===== src/rtl/sad_pkg.sv =====
// -----------------------------------------------------------------------------
// sad_pkg
// Shared definitions for the SAD trigger path. The state encodings are
// exported as plain localparams so the SAD register map and the debug readback
// decode the sequencer state with the same values the FSM uses.
// -----------------------------------------------------------------------------
package sad_pkg;

    localparam logic [2:0] SAD_ST_IDLE    = 3'd0;
    localparam logic [2:0] SAD_ST_PRIME   = 3'd1;
    localparam logic [2:0] SAD_ST_LISTEN  = 3'd2;
    localparam logic [2:0] SAD_ST_HOLDOFF = 3'd3;
    localparam logic [2:0] SAD_ST_DONE    = 3'd4;

    typedef enum logic [2:0] {
        ST_IDLE    = SAD_ST_IDLE,
        ST_PRIME   = SAD_ST_PRIME,
        ST_LISTEN  = SAD_ST_LISTEN,
        ST_HOLDOFF = SAD_ST_HOLDOFF,
        ST_DONE    = SAD_ST_DONE
    } sad_state_t;

endpackage


===== src/rtl/sad_down_counter.sv =====
// -----------------------------------------------------------------------------
// sad_down_counter
// Loadable down-counter with a "last" flag that is high while the count is 1,
// so the owner can leave a timed state exactly on the final counted cycle.
//
// Ports
//   clk_adc     in   clock, rising edge
//   reset_n     in   asynchronous active-low reset (count clears to 0)
//   load        in   load load_value on the next edge (has priority over dec)
//   load_value  in   value to load
//   dec         in   decrement by one; holds at 0
//   last        out  count == 1
// -----------------------------------------------------------------------------
module sad_down_counter #(
    parameter int pWIDTH = 8
) (
    input  logic              clk_adc,
    input  logic              reset_n,
    input  logic              load,
    input  logic [pWIDTH-1:0] load_value,
    input  logic              dec,
    output logic              last
);

    localparam logic [pWIDTH-1:0] ONE = pWIDTH'(1);

    logic [pWIDTH-1:0] count;

    // Load wins over decrement; the counter parks at zero rather than wrapping
    // so a stray dec after expiry cannot re-arm the last flag.
    always_ff @(posedge clk_adc or negedge reset_n) begin
        if (!reset_n) begin
            count <= '0;
        end else if (load) begin
            count <= load_value;
        end else if (dec && (count != '0)) begin
            count <= count - ONE;
        end
    end

    assign last = (count == ONE);

endmodule


===== src/rtl/sad_trigger_sequencer.sv =====
// -----------------------------------------------------------------------------
// sad_trigger_sequencer
// Sits between the SAD match comparator and the capture trigger in the clk_adc
// domain. After arming it flushes the SAD window and waits pREF_SAMPLES cycles
// for the window to refill, then turns raw matches into registered one-cycle
// trigger pulses, suppresses matches for cfg_holdoff cycles after each trigger,
// and parks in DONE once cfg_num_triggers triggers have been issued.
//
// Ports
//   clk_adc           in   ADC sample clock
//   reset_n           in   asynchronous active-low reset
//   cfg_enable        in   sequencer enable (quasi-static)
//   cfg_holdoff       in   post-trigger suppression length in cycles
//   cfg_num_triggers  in   triggers per arm, 0 = unlimited
//   armed_and_ready   in   capture armed
//   sad_match         in   raw per-sample SAD match
//   sad_flush         out  one-cycle pulse on entry to PRIME
//   trigger           out  one-cycle trigger pulse (flop output)
//   busy              out  high in PRIME, LISTEN, HOLDOFF
//   done              out  high in DONE
//   trig_count        out  triggers issued since last arm
//   missed_count      out  matches suppressed in HOLDOFF since arm, saturating
// -----------------------------------------------------------------------------
module sad_trigger_sequencer
    import sad_pkg::*;
#(
    parameter int pREF_SAMPLES   = 32,
    parameter int pHOLDOFF_WIDTH = 16,
    parameter int pNTRIG_WIDTH   = 8
) (
    input  logic                      clk_adc,
    input  logic                      reset_n,
    input  logic                      cfg_enable,
    input  logic [pHOLDOFF_WIDTH-1:0] cfg_holdoff,
    input  logic [pNTRIG_WIDTH-1:0]   cfg_num_triggers,
    input  logic                      armed_and_ready,
    input  logic                      sad_match,
    output logic                      sad_flush,
    output logic                      trigger,
    output logic                      busy,
    output logic                      done,
    output logic [pNTRIG_WIDTH-1:0]   trig_count,
    output logic [pNTRIG_WIDTH-1:0]   missed_count
);

    localparam int                      REF_WIDTH = $clog2(pREF_SAMPLES + 1);
    localparam logic [REF_WIDTH-1:0]    REF_LOAD  = REF_WIDTH'(pREF_SAMPLES);
    localparam logic [pNTRIG_WIDTH-1:0] NTRIG_ONE = pNTRIG_WIDTH'(1);

    sad_state_t              state;
    sad_state_t              state_next;
    logic                    go;
    logic                    trig_fire;
    logic                    flush_fire;
    logic                    miss_fire;
    logic                    prime_load;
    logic                    prime_dec;
    logic                    prime_last;
    logic                    hold_load;
    logic                    hold_dec;
    logic                    hold_last;
    logic [pNTRIG_WIDTH-1:0] trig_count_inc;

    assign go = cfg_enable & armed_and_ready;

    sad_down_counter #(
        .pWIDTH (REF_WIDTH)
    ) u_prime_counter (
        .clk_adc    (clk_adc),
        .reset_n    (reset_n),
        .load       (prime_load),
        .load_value (REF_LOAD),
        .dec        (prime_dec),
        .last       (prime_last)
    );

    sad_down_counter #(
        .pWIDTH (pHOLDOFF_WIDTH)
    ) u_holdoff_counter (
        .clk_adc    (clk_adc),
        .reset_n    (reset_n),
        .load       (hold_load),
        .load_value (cfg_holdoff),
        .dec        (hold_dec),
        .last       (hold_last)
    );

    // Value trig_count takes if this cycle triggers. Unlimited mode wraps; a
    // limited run saturates so a count limit lowered mid-run cannot roll over.
    always_comb begin
        trig_count_inc = trig_count + NTRIG_ONE;
        if ((cfg_num_triggers != '0) && (trig_count == '1)) begin
            trig_count_inc = trig_count;
        end
    end

    // State register.
    always_ff @(posedge clk_adc or negedge reset_n) begin
        if (!reset_n) begin
            state <= ST_IDLE;
        end else begin
            state <= state_next;
        end
    end

    // Next-state and per-cycle strobes. Losing go sends every state to IDLE
    // and masks all strobes, so an abort beats a simultaneous match and leaves
    // both counters untouched. The holdoff length and count limit are read
    // only at the moment of a trigger, which is when a config change lands.
    always_comb begin
        state_next = state;
        trig_fire  = 1'b0;
        flush_fire = 1'b0;
        miss_fire  = 1'b0;
        prime_load = 1'b0;
        prime_dec  = 1'b0;
        hold_load  = 1'b0;
        hold_dec   = 1'b0;
        if (!go) begin
            state_next = ST_IDLE;
        end else begin
            case (state)
                ST_IDLE: begin
                    state_next = ST_PRIME;
                    flush_fire = 1'b1;
                    prime_load = 1'b1;
                end
                ST_PRIME: begin
                    prime_dec = 1'b1;
                    if (prime_last) begin
                        state_next = ST_LISTEN;
                    end
                end
                ST_LISTEN: begin
                    if (sad_match) begin
                        trig_fire = 1'b1;
                        if ((cfg_num_triggers != '0) && (trig_count_inc == cfg_num_triggers)) begin
                            state_next = ST_DONE;
                        end else if (cfg_holdoff != '0) begin
                            state_next = ST_HOLDOFF;
                            hold_load  = 1'b1;
                        end
                    end
                end
                ST_HOLDOFF: begin
                    hold_dec  = 1'b1;
                    miss_fire = sad_match;
                    if (hold_last) begin
                        state_next = ST_LISTEN;
                    end
                end
                ST_DONE: begin
                    state_next = ST_DONE;
                end
                default: begin
                    state_next = ST_IDLE;
                end
            endcase
        end
    end

    // Trigger and flush are registered so they can never glitch, and so the
    // trigger lands exactly one clock after the accepted match.
    always_ff @(posedge clk_adc or negedge reset_n) begin
        if (!reset_n) begin
            trigger   <= 1'b0;
            sad_flush <= 1'b0;
        end else begin
            trigger   <= trig_fire;
            sad_flush <= flush_fire;
        end
    end

    // Per-arm statistics: cleared on the arming edge, otherwise stepped by the
    // strobes above. missed_count sticks at all-ones.
    always_ff @(posedge clk_adc or negedge reset_n) begin
        if (!reset_n) begin
            trig_count   <= '0;
            missed_count <= '0;
        end else if (flush_fire) begin
            trig_count   <= '0;
            missed_count <= '0;
        end else begin
            if (trig_fire) begin
                trig_count <= trig_count_inc;
            end
            if (miss_fire && (missed_count != '1)) begin
                missed_count <= missed_count + NTRIG_ONE;
            end
        end
    end

    assign busy = (state == ST_PRIME) || (state == ST_LISTEN) || (state == ST_HOLDOFF);
    assign done = (state == ST_DONE);

endmodule

===== config.mk =====
export PLATFORM = ihp-sg13g2
export DESIGN_NAME = sad_trigger_sequencer
export DESIGN_NICKNAME = d
export VERILOG_FILES = /design/src/rtl/sad_pkg.sv /design/src/rtl/sad_down_counter.sv /design/src/rtl/sad_trigger_sequencer.sv
export SDC_FILE = /design/constraint.sdc
export NUM_CORES = 1
export LEC_CHECK = 0
export ABC_AREA = 1
export BUFFER_PORTS_ARGS = -buffer_cell sg13g2_buf_2
export CORE_ASPECT_RATIO = 0.7
export CORE_UTILIZATION = 50
export CTS_CLUSTER_SIZE = 5
export DETAILED_ROUTE_END_ITERATION = 8
export MAX_ROUTING_LAYER = Metal4
export PLACE_DENSITY = 0.78
export SYNTH_ARGS = -nofsm -noshare
export SYNTH_HDL_FRONTEND = slang
export SYNTH_SLANG_ARGS = --single-unit

===== constraint.sdc =====
create_clock -name clk_adc -period 2 [get_ports clk_adc]
set_clock_uncertainty 0.05 [all_clocks]
set_input_delay 0.3 -clock clk_adc [delete_from_list [all_inputs] [get_ports clk_adc]]
set_output_delay 0.3 -clock clk_adc [all_outputs]
set_load 0.1 [all_outputs]

===== ihp-sg13g2_excerpts/config.mk =====
# Excerpt of ihp-sg13g2/config.mk
# A value set with ?= is a default, which the design's own settings replace.
export DONT_USE_CELLS += \
sg13g2_lgcp_1 \
sg13g2_sighold \
sg13g2_slgcp_1 \
sg13g2_dfrbp_2
export IO_PLACER_V ?= Metal2
export IO_PLACER_H ?= Metal3
export MIN_ROUTING_LAYER    ?= Metal2
export MAX_ROUTING_LAYER    ?= Metal5

===== ihp-sg13g2_excerpts/tech.lef =====
# Excerpt of ihp-sg13g2/lef/sg13g2_tech.lef
LAYER Metal1
  TYPE ROUTING ;
  DIRECTION HORIZONTAL ;
  PITCH 0.42 ;
  WIDTH 0.16 ;
END Metal1
LAYER Metal2
  TYPE ROUTING ;
  DIRECTION VERTICAL ;
  PITCH 0.48 ;
  WIDTH 0.20 ;
END Metal2
LAYER Metal3
  TYPE ROUTING ;
  DIRECTION HORIZONTAL ;
  PITCH 0.42 ;
  WIDTH 0.20 ;
END Metal3
LAYER Metal4
  TYPE ROUTING ;
  DIRECTION VERTICAL ;
  PITCH 0.48 ;
  WIDTH 0.20 ;
END Metal4
LAYER Metal5
  TYPE ROUTING ;
  DIRECTION HORIZONTAL ;
  PITCH 0.42 ;
  WIDTH 0.20 ;
END Metal5
# Excerpt of ihp-sg13g2/lef/sg13g2_stdcell.lef
SITE CoreSite
  CLASS CORE ;
  SIZE 0.48 BY 3.78 ;
END CoreSite

===== ihp-sg13g2_excerpts/setRC.tcl =====
# Excerpt of ihp-sg13g2/setRC.tcl
# Resistance in kohm and capacitance in pF, per um of wire. Final timing uses extracted values instead.
set_layer_rc -layer Metal2 -resistance 2.53519E-03 -capacitance 1.69121E-04
set_layer_rc -layer Metal3 -resistance 1.54329E-03 -capacitance 1.82832E-04
set_layer_rc -layer Metal4 -resistance 6.31424E-04 -capacitance 1.66454E-04
set_layer_rc -layer Metal5 -resistance 6.84051E-04 -capacitance 8.57431E-05
set_wire_rc -signal -resistance 2.07259E-03 -capacitance 1.73072E-04
set_wire_rc -clock -resistance 2.48603E-03 -capacitance 1.44812E-04

===== ihp-sg13g2_excerpts/cells.lib =====
/* An excerpt, not the whole library; the values are those that the flow read. Cells: for some kinds
   of gate, the type with the most total area after synthesis (run 1). Some cells of the worst setup
   path after layout (run 1) are included. Delay tables are given for some arcs of that path, cut to
   the rows and columns near its slews and loads. Where several tables fit an arc's edges, the
   slowest sets its delay; tables that set no delay on this path are left out. The other tables are
   samples, cut to their first index points. Other cells, attributes and tables are omitted. */
/* ihp-sg13g2/lib/sg13g2_stdcell_typ_1p20V_25C.lib */
library (sg13g2_stdcell_typ_1p20V_25C) {
  delay_model : table_lookup;
  capacitive_load_unit (1,pf);
  leakage_power_unit : "1pW";
  time_unit : "1ns";
  voltage_unit : "1V";
  nom_temperature : 25;
  nom_voltage : 1.2;
  operating_conditions (sg13g2_stdcell_typ_1p20V_25C) {
    process : 1;
    temperature : 25;
    voltage : 1.2;
  }
  lu_table_template (TIMING_DELAY_7x7ds1) {
    variable_1 : input_net_transition;
    variable_2 : total_output_net_capacitance;
  }
  power_lut_template (passive_POWER_7x1ds1) {
    variable_1 : input_transition_time;
  }
  cell (sg13g2_a21oi_1) {
    area : 9.072;
    cell_leakage_power : 114.477;
    pin (Y) {
      direction : "output";
      function : "!((A1*A2)+B1)";
    }
    pin (A1) {
      direction : "input";
      capacitance : 0.00301392;
    }
    pin (A2) {
      direction : "input";
      capacitance : 0.00304949;
    }
    pin (B1) {
      direction : "input";
      capacitance : 0.00287829;
    }
  }
  cell (sg13g2_buf_2) {
    area : 9.072;
    pin (X) {
      direction : "output";
      function : "A";
      timing () {
        related_pin : "A";
        timing_sense : positive_unate;
        timing_type : combinational;
        cell_rise (TIMING_DELAY_7x7ds1) {
          index_1 ("0.0186, 0.0966");
          index_2 ("0.001, 0.0468");
          values ( \
            "0.0560683, 0.126202", \
            "0.0935084, 0.164723" \
          );
        }
      }
    }
    pin (A) {
      direction : "input";
      capacitance : 0.00261926;
    }
  }
  cell (sg13g2_dfrbpq_1) {
    area : 48.9888;
    cell_leakage_power : 510.516;
    pin (Q) {
      direction : "output";
      function : "IQ";
    }
    pin (CLK) {
      direction : "input";
      capacitance : 0.00276968;
      internal_power () {
        rise_power (passive_POWER_7x1ds1) {
          index_1 ("0.0186, 0.0966, 0.174");
          values ( \
            "0.0110468, 0.0106605, 0.0106869" \
          );
        }
      }
    }
    pin (D) {
      direction : "input";
      capacitance : 0.00141962;
    }
    pin (RESET_B) {
      direction : "input";
      capacitance : 0.00508666;
    }
    ff (IQ,IQN) {
      clear : "RESET_B'";
      clocked_on : "CLK";
      next_state : "D";
    }
  }
  cell (sg13g2_dfrbpq_2) {
    area : 50.8032;
    pin (Q) {
      direction : "output";
      function : "IQ";
      timing () {
        related_pin : "CLK";
        timing_sense : non_unate;
        timing_type : rising_edge;
        cell_rise (TIMING_DELAY_7x7ds1) {
          index_1 ("0.0186, 0.0966");
          index_2 ("0.001, 0.0468, 0.078");
          values ( \
            "0.167479, 0.239245, 0.282804", \
            "0.205028, 0.276785, 0.320311" \
          );
        }
      }
    }
    pin (CLK) {
      direction : "input";
      capacitance : 0.00277906;
    }
    pin (D) {
      direction : "input";
      capacitance : 0.00142328;
    }
    pin (RESET_B) {
      direction : "input";
      capacitance : 0.00513072;
    }
    ff (IQ,IQN) {
      clear : "RESET_B'";
      clocked_on : "CLK";
      next_state : "D";
    }
  }
  cell (sg13g2_inv_4) {
    area : 10.8864;
    pin (Y) {
      direction : "output";
      function : "!(A)";
      timing () {
        related_pin : "A";
        timing_sense : negative_unate;
        timing_type : combinational;
        cell_fall (TIMING_DELAY_7x7ds1) {
          index_1 ("0.0186, 0.0966");
          index_2 ("0.001, 0.0936");
          values ( \
            "0.0162646, 0.0721143", \
            "0.0319803, 0.117677" \
          );
        }
      }
    }
    pin (A) {
      direction : "input";
      capacitance : 0.0112211;
    }
  }
  cell (sg13g2_nand2_1) {
    area : 7.2576;
    cell_leakage_power : 81.2456;
    pin (Y) {
      direction : "output";
      function : "!(A*B)";
    }
    pin (A) {
      direction : "input";
      capacitance : 0.00288593;
    }
    pin (B) {
      direction : "input";
      capacitance : 0.00297812;
    }
  }
  cell (sg13g2_nand2_2) {
    area : 10.8864;
    pin (Y) {
      direction : "output";
      function : "!(A*B)";
      timing () {
        related_pin : "A";
        timing_sense : negative_unate;
        timing_type : combinational;
        cell_fall (TIMING_DELAY_7x7ds1) {
          index_1 ("0.0186, 0.0966, 0.174");
          index_2 ("0.001, 0.0468");
          values ( \
            "0.027759, 0.128487", \
            "0.0486642, 0.169885", \
            "0.0604594, 0.205843" \
          );
        }
      }
    }
    pin (A) {
      direction : "input";
      capacitance : 0.00559162;
    }
    pin (B) {
      direction : "input";
      capacitance : 0.00571313;
    }
  }
  cell (sg13g2_nor2_2) {
    area : 10.8864;
    pin (Y) {
      direction : "output";
      function : "!(A+B)";
      timing () {
        related_pin : "B";
        timing_sense : negative_unate;
        timing_type : combinational;
        cell_rise (TIMING_DELAY_7x7ds1) {
          index_1 ("0.0186, 0.0966");
          index_2 ("0.001, 0.0234, 0.039");
          values ( \
            "0.0310609, 0.0993172, 0.144975", \
            "0.0515849, 0.133242, 0.179925" \
          );
        }
      }
    }
    pin (A) {
      direction : "input";
      capacitance : 0.00580332;
    }
    pin (B) {
      direction : "input";
      capacitance : 0.00560432;
    }
  }
  cell (sg13g2_xnor2_1) {
    area : 14.5152;
    pin (Y) {
      direction : "output";
      function : "!(A^B)";
      timing () {
        related_pin : "B";
        timing_sense : positive_unate;
        timing_type : combinational;
        when : "A";
        cell_rise (TIMING_DELAY_7x7ds1) {
          index_1 ("0.0186, 0.0966");
          index_2 ("0.001, 0.0234");
          values ( \
            "0.0680719, 0.134896", \
            "0.100331, 0.168662" \
          );
        }
      }
    }
    pin (A) {
      direction : "input";
      capacitance : 0.00562179;
    }
    pin (B) {
      direction : "input";
      capacitance : 0.00508831;
    }
  }
}

; After elaboration in Yosys (flattened, before gate mapping)
; Index checks and enable logic that the tools add are counted.
[op_classes]
n_addsub = 4
eq_ne = 13
n_mux = 32
bitwise = 1
reduce_logical = 17
[op_table]
columns = operator, n
row1 = $mux 8, 5
row2 = $mux 16, 2
row3 = $reduce_bool 16->1, 2
row4 = $mux 3, 6
row5 = $add 8x1->8 const B, 2
row6 = $eq 16x1->1 const B, 1
row7 = $mux 1, 16
row8 = $sub 16x1->16 const B, 1
row9 = $pmux 3 s5, 1
row10 = $mux 6, 2
row11 = $ne 3x3->1 const B, 3
row12 = $eq 8x8->1, 1
row13 = $eq 8x8->1 const B, 1
row14 = $ne 8x8->1 const B, 1
row15 = $reduce_bool 2->1, 4
row16 = $reduce_bool 8->1, 1
row17 = $eq 3x2->1 const B, 2
row18 = $eq 6x1->1 const B, 1
row19 = $reduce_bool 6->1, 1
row20 = $sub 6x1->6 const B, 1
row21 = $logic_and 1x1->1, 5
row22 = $ne 4x4->1 const B, 1
row23 = $reduce_and 4->1, 1
row24 = $eq 3x1->1 const B, 1
row25 = 4 further kinds, 5
[word_totals]
register_bits = 43
inputBits = 29
output_inout_bits = 20
word_cells = 74

; Logic depth before layout (Yosys ltp)
; Gate-level depths: netlist (run 1).
[logic_depth]
depth_word = 10
mapped_depth = 17
ltp_nobuf = 16

; Cells and area by module
; Synthesis (run 1) repeated with hierarchy kept, for this count alone.
[hier_totals]
hier_cells = 399
hier_area_um2 = 5154.7
[by_module_without_submodules]
columns = module, n_inst, cells_each, area_per_inst_um2, seq_area_each_um2
row1 = sad_trigger_sequencer, 1, 188, 2483.9, 1028.8
row2 = sad_down_counter at u_holdoff_counter, 1, 150, 1897.9, 783.8
row3 = sad_down_counter at u_prime_counter, 1, 61, 772.9, 293.9

; Worst setup path after synthesis (run 1)
; OpenSTA, ideal clock, no wires.
[synth_timing]
path_type = register to register
from = register trig_count[0]
to = register u_holdoff_counter.count[7]
setup_time_ns = 0.117
arrival_time_ns = 1.830
required_ns = 1.833
slack_ns = 0.003
stages_incl_launch_ff = 15
path_buffers = 1
period_less_slack_ns = 1.997
cell_sequence = dfrbpq_1 > nand3_1 > nor2_2 > nand3_1 > o21ai_1 > nor2_1 > nand3b_1 > nor2_2 > nand2_2 > nand2b_2 > inv_4 > nor2_2 > buf_8 > nand2_1 > nand2_1
[synth_via]
elab_chain_len = 10
word_cells_on_any_way = 12
cone_classes = add/sub: 1 / eq/ne: 2 / mux: 6 / reduce/logical: 3
[synth_rtl]
columns = item, line_no
row1 = start: declaration, sad_trigger_sequencer.sv:42  ; output logic [pNTRIG_WIDTH-1:0] trig_count,
row2 = start signal: assignment, sad_trigger_sequencer.sv:185  ; trig_count <= trig_count_inc;
row3 = branches (longest 2 deep; another with $add 8x1->8), n/a
row4 = $mux 8 *, sad_trigger_sequencer.sv:92  ; if ((cfg_num_triggers != '0) && (trig_count == '1)) begin
row5 = $eq 8x8->1 *, sad_trigger_sequencer.sv:137  ; if ((cfg_num_triggers != '0) && (trig_count_inc == cfg_num_triggers)) begin
row6 = $logic_and 1x1->1 *, sad_trigger_sequencer.sv:137
row7 = $mux 1 *, sad_trigger_sequencer.sv:137
row8 = $mux 1 *, sad_trigger_sequencer.sv:135  ; if (sad_match) begin
row9 = $mux 1 *, sad_trigger_sequencer.sv:122  ; case (state)
row10 = $mux 1 *, sad_trigger_sequencer.sv:119  ; if (!go) begin
row11 = $mux 16 / $reduce_bool 2->1 (equally long branches), n/a
row12 = end signal: assignment, sad_down_counter.sv:35  ; count <= load_value;
row13 = end signal: assignment, sad_down_counter.sv:37  ; count <= count - ONE;
row14 = end: declaration, sad_down_counter.sv:27  ; logic [pWIDTH-1:0] count;
; Every way passes the cells marked *.
; A chain may end at the register's enable or synchronous reset.

; Final worst setup path (run 1)
[layout_timing]
from = register trig_count[1]
to = register u_holdoff_counter.count[13]
; Same word-level chain as after synthesis.

; Use of the excerpt's cells after synthesis (run 1)
[synth_cells_by_type]
columns = cell_type, n, total_area_um2
row1 = dfrbpq_1, 43, 2106.5
row2 = nand2_1, 86, 624.2
row3 = a21oi_1, 38, 344.7
row4 = xnor2_1, 6, 87.1
row5 = nor2_2, 7, 76.2
row6 = nand2_2, 5, 54.4
row7 = buf_2, 3, 27.2
row8 = inv_4, 1, 10.9
row9 = other types (21), 165, 1355.4
row10 = all cells, 354, 4686.6

; Worst setup path after layout (run 1), arc by arc
; Extracted parasitics: loads include the wires, and delays are computed at the effective capacitance, not at the whole load.
[layout_path_start]
path_type = register to register
launch_clock_arrival_ns = 0.2342
[layout_arcs]
columns = cell_type, arc, edge_in_out, wire_delay_in_ns, in_slew_ns, fanout, load_cap_pF, arc_delay_ns
row1 = dfrbpq_2, CLK -> Q, rise -> rise, 0.0000, 0.0442, 5, 0.0258, 0.2184
row2 = nand2_1, A -> Y, rise -> fall, 0.0006, 0.0640, 2, 0.0067, 0.0702
row3 = nor2b_1, A -> Y, fall -> rise, 0.0000, 0.0556, 1, 0.0042, 0.0658
row4 = nand3_1, A -> Y, rise -> fall, 0.0000, 0.0582, 2, 0.0156, 0.1494
row5 = nor2b_2, A -> Y, fall -> rise, 0.0003, 0.1540, 2, 0.0122, 0.1001
row6 = nand2_2, A -> Y, rise -> fall, 0.0001, 0.0854, 7, 0.0282, 0.1156
row7 = nand2_1, A -> Y, fall -> rise, 0.0005, 0.1064, 2, 0.0138, 0.0955
row8 = xnor2_1, B -> Y, rise -> rise, 0.0002, 0.0788, 1, 0.0071, 0.1115
row9 = nand2_1, A -> Y, rise -> fall, 0.0001, 0.0951, 1, 0.0068, 0.0814
row10 = nor2_2, A -> Y, fall -> rise, 0.0001, 0.0609, 2, 0.0114, 0.0850
row11 = nand2_2, B -> Y, rise -> fall, 0.0000, 0.0738, 4, 0.0192, 0.0936
row12 = nand2b_2, B -> Y, fall -> rise, 0.0002, 0.0747, 5, 0.0290, 0.0845
row13 = inv_4, A -> Y, rise -> fall, 0.0003, 0.0758, 7, 0.0298, 0.0518
row14 = nor2_2, B -> Y, fall -> rise, 0.0002, 0.0376, 4, 0.0172, 0.0878
row15 = buf_2, A -> X, rise -> rise, 0.0002, 0.0881, 5, 0.0220, 0.1219
row16 = nand2_1, A -> Y, rise -> fall, 0.0003, 0.0562, 1, 0.0077, 0.0720
row17 = nand2_1, B -> Y, fall -> rise, 0.0001, 0.0596, 1, 0.0073, 0.0604
[layout_capture]
arrival_time_ns = 1.9026
required_ns = 2.0660
slack_ns = 0.1635

==> results of run 1 <==
-- power groups by stage --
stage	Sequential (mW)	Clock, mW	Combinational [mW]
floorplan	1.62	0	0.401
global route	1.62	0.416	0.648
detailed placement	1.61	0	0.573
CTS	1.60	0.383	0.578
finish	1.60	0.374	0.577
global placement	1.61	0	0.556
-- path summary, 6_finish.rpt --
| path | slack [ps] | from | endpoint |
|---|---|---|---|
| setup / recovery | 160 | trig_count[1] | u_holdoff_counter.count[13] |
| hold / removal | 210 | cfg_holdoff[0] | u_holdoff_counter.count[0] |
| setup reg to reg | 160 | trig_count[1] | u_holdoff_counter.count[13] |
| hold reg to reg | 260 | u_holdoff_counter.count[15] | u_holdoff_counter.count[15] |
| max in group asynchronous | 1140 | reset_n | trigger |
| min in group asynchronous | 220 | reset_n | u_prime_counter.count[5] |
-- state kept, by name, summed over array words and instances, names as in the netlist --
name / flops
trig_count: 8
u_prime_counter.count: 6
missed_count: 8
trigger: 1
u_holdoff_counter.count: 16
sad_flush: 1
state: 3
-- synthesized netlist by cell type (6+ instances only) --
| library cell | n |
|---|---|
| nor4_1 | 10 |
| nor2_2 | 7 |
| nor3_1 | 11 |
| nor2b_1 | 7 |
| nand3_1 | 17 |
| inv_1 | 45 |
| nor2_1 | 36 |
| nand2_1 | 86 |
| xnor2_1 | 6 |
| a21oi_1 | 38 |
| o21ai_1 | 17 |
| dfrbpq_1 | 43 |
-- worst max-delay path: stages (launching register included) --
cell and delay (ps):
dfrbpq_2 220, nand2_1 70, nor2b_1 70, nand3_1 150
nor2b_2 100, nand2_2 120, nand2_1 100, xnor2_1 110
nand2_1 80, nor2_2 80, nand2_2 90, nand2b_2 80
inv_4 50, nor2_2 90, buf_2 120, nand2_1 70
nand2_1 60
-- cells by family (layout without fill, tap and decap cells) --
| group | Yosys count | after routing | share of synthesized area, % |
|---|---|---|---|
| AOI/OAI and AO/OA | 56 | 56 | 10.9 |
| xor gates and xnor gates | 11 | 11 | 3.41 |
| buffers and inverters | 52 | 132 | 6.85 |
| DFF | 43 | 43 | 44.9 |
| and+or+nand+nor | 192 | 192 | 33.9 |
-- area by class of cell --
| class | instances | share of cell area (%) |
|---|---|---|
| sequential | 43 | 39.0 |
| timing repair buffer | 71 | 11.4 |
| multi-input combinational | 259 | 41.8 |
| inverter | 47 | 4.87 |
| clock inverter | 5 | 0.503 |
| clock buffer | 9 | 2.42 |
-- what timing repair did --
action,in CTS,in global routing
resized for setup,0,5
setup buffers,0,6
setup endpoints to repair,0,13
-- metal layers --
| layer | vias to the layer above | share of wire (%) |
|---|---|---|
| Metal1 | 1329 | - |
| Metal2 | 1095 | 51 |
| Metal3 | 50 | 46 |
| Metal4 | 0 | 3.8 |
| Metal5 | - | 0 |
-- layout by cell type (no fill, tap or decap), types with 3 or more instances in the layout --
master    count
nor2_1       35
dfrbpq_1     42
nand3_1      17
nor2_2        8
nor2b_1       7
nand2b_1      3
nand2_2       5
buf_2        51
inv_1        50
xor2_1        5
nand4_1       3
nor3_1       11
a21oi_1      38
nand2_1      86
o21ai_1      17
nor4_1       10
buf_4        10
xnor2_1       6
buf_1        19
==> metrics.cfg, run 1 <==
[floorplanning]
start_util_pct = 51.2
io_pins = 49
num_tap_cells = 0
core_area_um2 = 9140
fp.dieW_um = 151
dieHeight_um = 116
dieArea_um2 = 17500
row_count = 21

[power]
vdd_drop_max_mv = 4.33
pwr_density_cell_nw_per_um2 = 472
switchingPower_uw = 700
leakage_nw = 255
power.total_mw = 2.55
p_sw_share_pct = 27.5
power_frac_comb_pct = 22.6
seq_power_share_pct = 62.7
pwr-share-clk_pct = 14.7
internal-power_mw = 1.85

[critical_path]
arrival_ps = 1900
worstSetupPathType = flop to flop
cp-end-kind = flop
timing.critical_path.fanout_max = 7
crit_required_ps = 2070
rr_worst_depth = 16
start_kind = flop

[synth]
syn-num-nets = 383
synth.avg_cell_area_um2 = 13.2
synth_top_area_share_pct = 44.9
synth_cells = 354
synth.cell_area_um2 = 4690
synth_area_leaders = dfrbpq_1 (45%), nand2_1 (13%), a21oi_1 (7.4%), nor2_1 (5.6%), inv_1 (5.2%)
synth_seq_cells = 43
yosysWarnings = 1
ys_types = 29
ys_dominant_reg_cell = dfrbpq_1
seq_area_frac_synth_pct = 44.9
yosys.area.top_type = dfrbpq_1

[placed_design]
hpwl_um = 7190
pre_cts_ws_ps = 78.5
dp_cells = 414
postPlaceCellArea_um2 = 5190
io_buffers = 48
gp_congestion = 0.627

[timing]
final-hold-violation-count = 0
fin_tns_setup_ps = 0
finalSetupViolCount = 0
setup_ws_ps = 164
fmax_ghz = 0.545
slew_headroom_pct = 89.4
slew_violations = 0
worst_pin_slew_ps = 266
period_share_pct = 91.8
drv_fanout = 0
hold_ws_ps = 207
period_needed_ps = 1840

[grt]
grt_first_pass_wirelength_um = 14400
grtUsagemetal2_pct = 16.5
grt_max_degree = 9
top_usage_layer = Metal2
antenna_found_initial = 0
track_usage_pct = 9.86
grt_util_metal3_pct = 12.3
grt_overflow = 0
grt_pass1_vias = 2483
grt_use_metal4_pct = 0.229

[detailed_routing]
route.metal4.wl_um = 344
drtIter0Drc = 92
drc_errors = 0
via_count = 2474
dr_wl_metal3_um = 4140
wl_per_cell_um = 20.9
via_per_inst = 5.70
postRouteWirelength_um = 9070
postRouteAntennaNets = 0
dr.pass1.iters = 4
metal2_length_um = 4590

[final_layout]
layout.cells.non_filler = 434
register_area_um2 = 2110
multiInputGateArea_um2 = 2260
fin_util_pct = 59.1
final.fill_count = 519
drive_gt1_share_pct = 18.2
nNetsFinal = 460
areaGrowthSynthToFinish_pct = 15.4
fin_area_um2 = 5410
antenna_cells = 0

[cts]
clk_pin_slew_worst_paths_ps = 50
holdBufCountCts = 0
tritoncts = built
clockBufferDepth = 2
insertion_delay_ps = 240
cts.sinks = 43
cts_max_level = 3
cts_root_buffer = buf_4
cts_buffers = 9

[worst_hold_path]
hold_path.class = input port to flop
hold_path_depth = 3

[run_status]
status = complete, no violations

[job]
drv_cap = 0

Note: power is estimated with default switching activity, not from simulation.
==> run 2: changes to the inputs <==
Settings changed: ABC_AREA 1 to not set.
==> run 2 against run 1 <==
Utilization is 0.40 points higher. Clock-buffer cell count stayed put. First-iteration DRC count is 47% higher. Fmax is 1.4% lower. Largest power group unchanged. Synthesized cell count is 11% lower.
==> metrics.cfg, run 2 <==
[floorplanning]
io_pins = 49
start_util_pct = 51.7
row_count = 21
core_area_um2 = 9220
fp.dieW_um = 152
dieArea_um2 = 17700
num_tap_cells = 0
dieHeight_um = 117

[grt]
grt_util_metal3_pct = 13.7
grt_overflow = 0
grt_pass1_vias = 2645
track_usage_pct = 10.9
grt_use_metal4_pct = 0
top_usage_layer = Metal2
grtUsagemetal2_pct = 17.9
grt_max_degree = 9
grt_first_pass_wirelength_um = 16100
antenna_found_initial = 0

[timing]
final-hold-violation-count = 0
worst_pin_slew_ps = 364
fmax_ghz = 0.537
period_needed_ps = 1860
finalSetupViolCount = 0
drv_fanout = 0
slew_headroom_pct = 85.5
slew_violations = 0
period_share_pct = 93.1

[detailed_routing]
via_per_inst = 6.53
postRouteWirelength_um = 9970
drc_errors = 0
via_count = 2597
postRouteAntennaNets = 0
dr.pass1.iters = 4
wl_per_cell_um = 25.0
drtIter0Drc = 135

[critical_path]
cp_slowest_stage_delay_ps = 260
cpMostUsedCell = buf_1
r2r-end = u_holdoff_counter.count[7]
cp_cell_sequence = nand4_1, buf_1, buf_1, nor3_1, a21oi_1, a22oi_1, and4_1, a21oi_2, buf_1, a22oi_1, o21ai_1
slowest_stage = dfrbpq_1
worstSetupPathType = flop to flop
r2r_slack_ps = 140
cp-end-kind = flop
start_kind = flop
rr_worst_depth = 11
r2r-start = trig_count[0]
arrival_ps = 1920
crit_required_ps = 2060
timing.critical_path.fanout_max = 8

[synth]
synth.avg_cell_area_um2 = 15.1
yosysMostFrequentCell = dfrbpq_1
synth_top_area_share_pct = 44.2
synthTopCellsByCount = dfrbpq_1 (43), nand2_1 (31), o21ai_1 (29)
yosys.area.top_type = dfrbpq_1
seq_area_frac_synth_pct = 44.2
syn-num-nets = 345
ys_types = 34
synth_area_leaders = dfrbpq_1 (44%), o21ai_1 (5.5%), nand2_1 (4.7%), nor2_1 (3.8%), a21oi_1 (3.2%)
ys_dominant_reg_cell = dfrbpq_1
synth_cells = 316
synth_seq_cells = 43
yosysWarnings = 1
synth.cell_area_um2 = 4770

[cts]
cts.sinks = 43
holdBufCountCts = 0
cts_buffers = 9
clockBufferDepth = 2
cts_max_level = 3
cts_root_buffer = buf_4
tritoncts = built
cts_resized = 0
insertion_delay_ps = 230
clk_pin_slew_worst_paths_ps = 50

[worst_hold_path]
hold_path_depth = 3
hp-start = armed_and_ready
min_to = state[2]
hold_path.class = input port to flop

[final_layout]
reg.largest.list = u_holdoff_counter.count x16, missed_count x8, trig_count x8
final.fill_count = 529
antenna_cells = 0
regMostFlops = u_holdoff_counter.count
areaGrowthSynthToFinish_pct = 15.1
drive_gt1_share_pct = 16.1
mostFrequentLayoutCell = buf_2
fin_util_pct = 59.5
nNetsFinal = 424
layout_common_cells = buf_2 (48), dfrbpq_1 (43), nand2_1 (31)
largest_reg_flops = 16

[placed_design]
gp_congestion = 0.606
hpwl_um = 7800
io_buffers = 48

[power]
vdd_drop_max_mv = 2.76
power.total_mw = 1.89
pwr_density_cell_nw_per_um2 = 344
leakage_nw = 255

[run_status]
status = complete, no violations

[job]
drv_cap = 0

## run 2: final cells by class
class / instances / area (µm²) / area share (%)
Timing Repair Buffer: 78 / 653 / 11.9
Sequential cell: 43 / 2110 / 38.4
Clock buffer: 9 / 131 / 2.38
Inverter: 20 / 109 / 1.98
Multi-Input combinational cell: 243 / 2460 / 44.9
Clock inverter: 5 / 27.2 / 0.496
## run 2: repair_timing
action,CTS,global route
setup buffers,0,7
endpoints found under the setup margin,0,2
hold endpoints to repair,0,0
## run 2: through the flow
step | hold WS, ps | cell area, µm² | setup WS [ps] | TNS [ps] | std cells
after floorplan | 223 | 4770 | 97.0 | 0 | 316
after global placement | 238 | 5280 | 151 | 0 | 377
after detailed placement | 243 | 5280 | 146 | 0 | 377
after CTS | 172 | 5440 | 214 | 0 | 391
final | 184 | 5490 | 137 | 0 | 398
after global routing | 160 | 5490 | -14.4 | -22.2 | 398
## run 2: layer usage
metal	up-vias	wire length (µm)	part of all wire [%]
Metal2	1204	4890	49
Metal3	67	4820	48
Metal4	0	259	2.6
Metal5	-	0	0
Metal1	1326	-	-
## run 2: worst max-delay path, delay by kind of cell, from the launching register on
kind | cells | cell delay (ps)
buffers and inverters | 3 | 350
AND/OR/NAND/NOR | 3 | 560
flip-flops | 1 | 260
AO/OA/AOI/OAI | 5 | 520
## run 2: worst max path at each step
| stage | from | to | slack (ps) | cells past startpoint |
|---|---|---|---|---|
| 2_1_floorplan | trig_count[1] | u_holdoff_counter.count[10] | 100 | 10 |
| 3_3_place_gp | cfg_num_triggers[5] | u_holdoff_counter.count[9] | 150 | 10 |
| 3_5_place_dp | cfg_num_triggers[0] | u_holdoff_counter.count[9] | 150 | 10 |
| 4_1_cts | trig_count[2] | u_holdoff_counter.count[9] | 210 | 10 |
| 5_1_grt | trig_count[1] | u_holdoff_counter.count[4] | -10 | 9 |
| 6_report | trig_count[0] | u_holdoff_counter.count[7] | 140 | 11 |
## run 2: report_power, final
part,switching [mW],internal [mW]
Clock,0.198,0.173
Sequential,0.0420,1.25
Combinational,0.124,0.0964
Total,0.365,1.52
## run 2: logic make-up (layout without fill, tap and decap cells)
logic type / count (synthesis) / in the layout / share of synthesized area (%)
AND/OR/NAND/NOR: 146 / 146 / 28.3
AO/OA/AOI/OAI: 77 / 77 / 16.9
flip-flops: 43 / 43 / 44.2
buffers and inverters: 30 / 112 / 4.22
XOR/XNOR: 15 / 15 / 4.56
multiplexers: 5 / 5 / 1.90
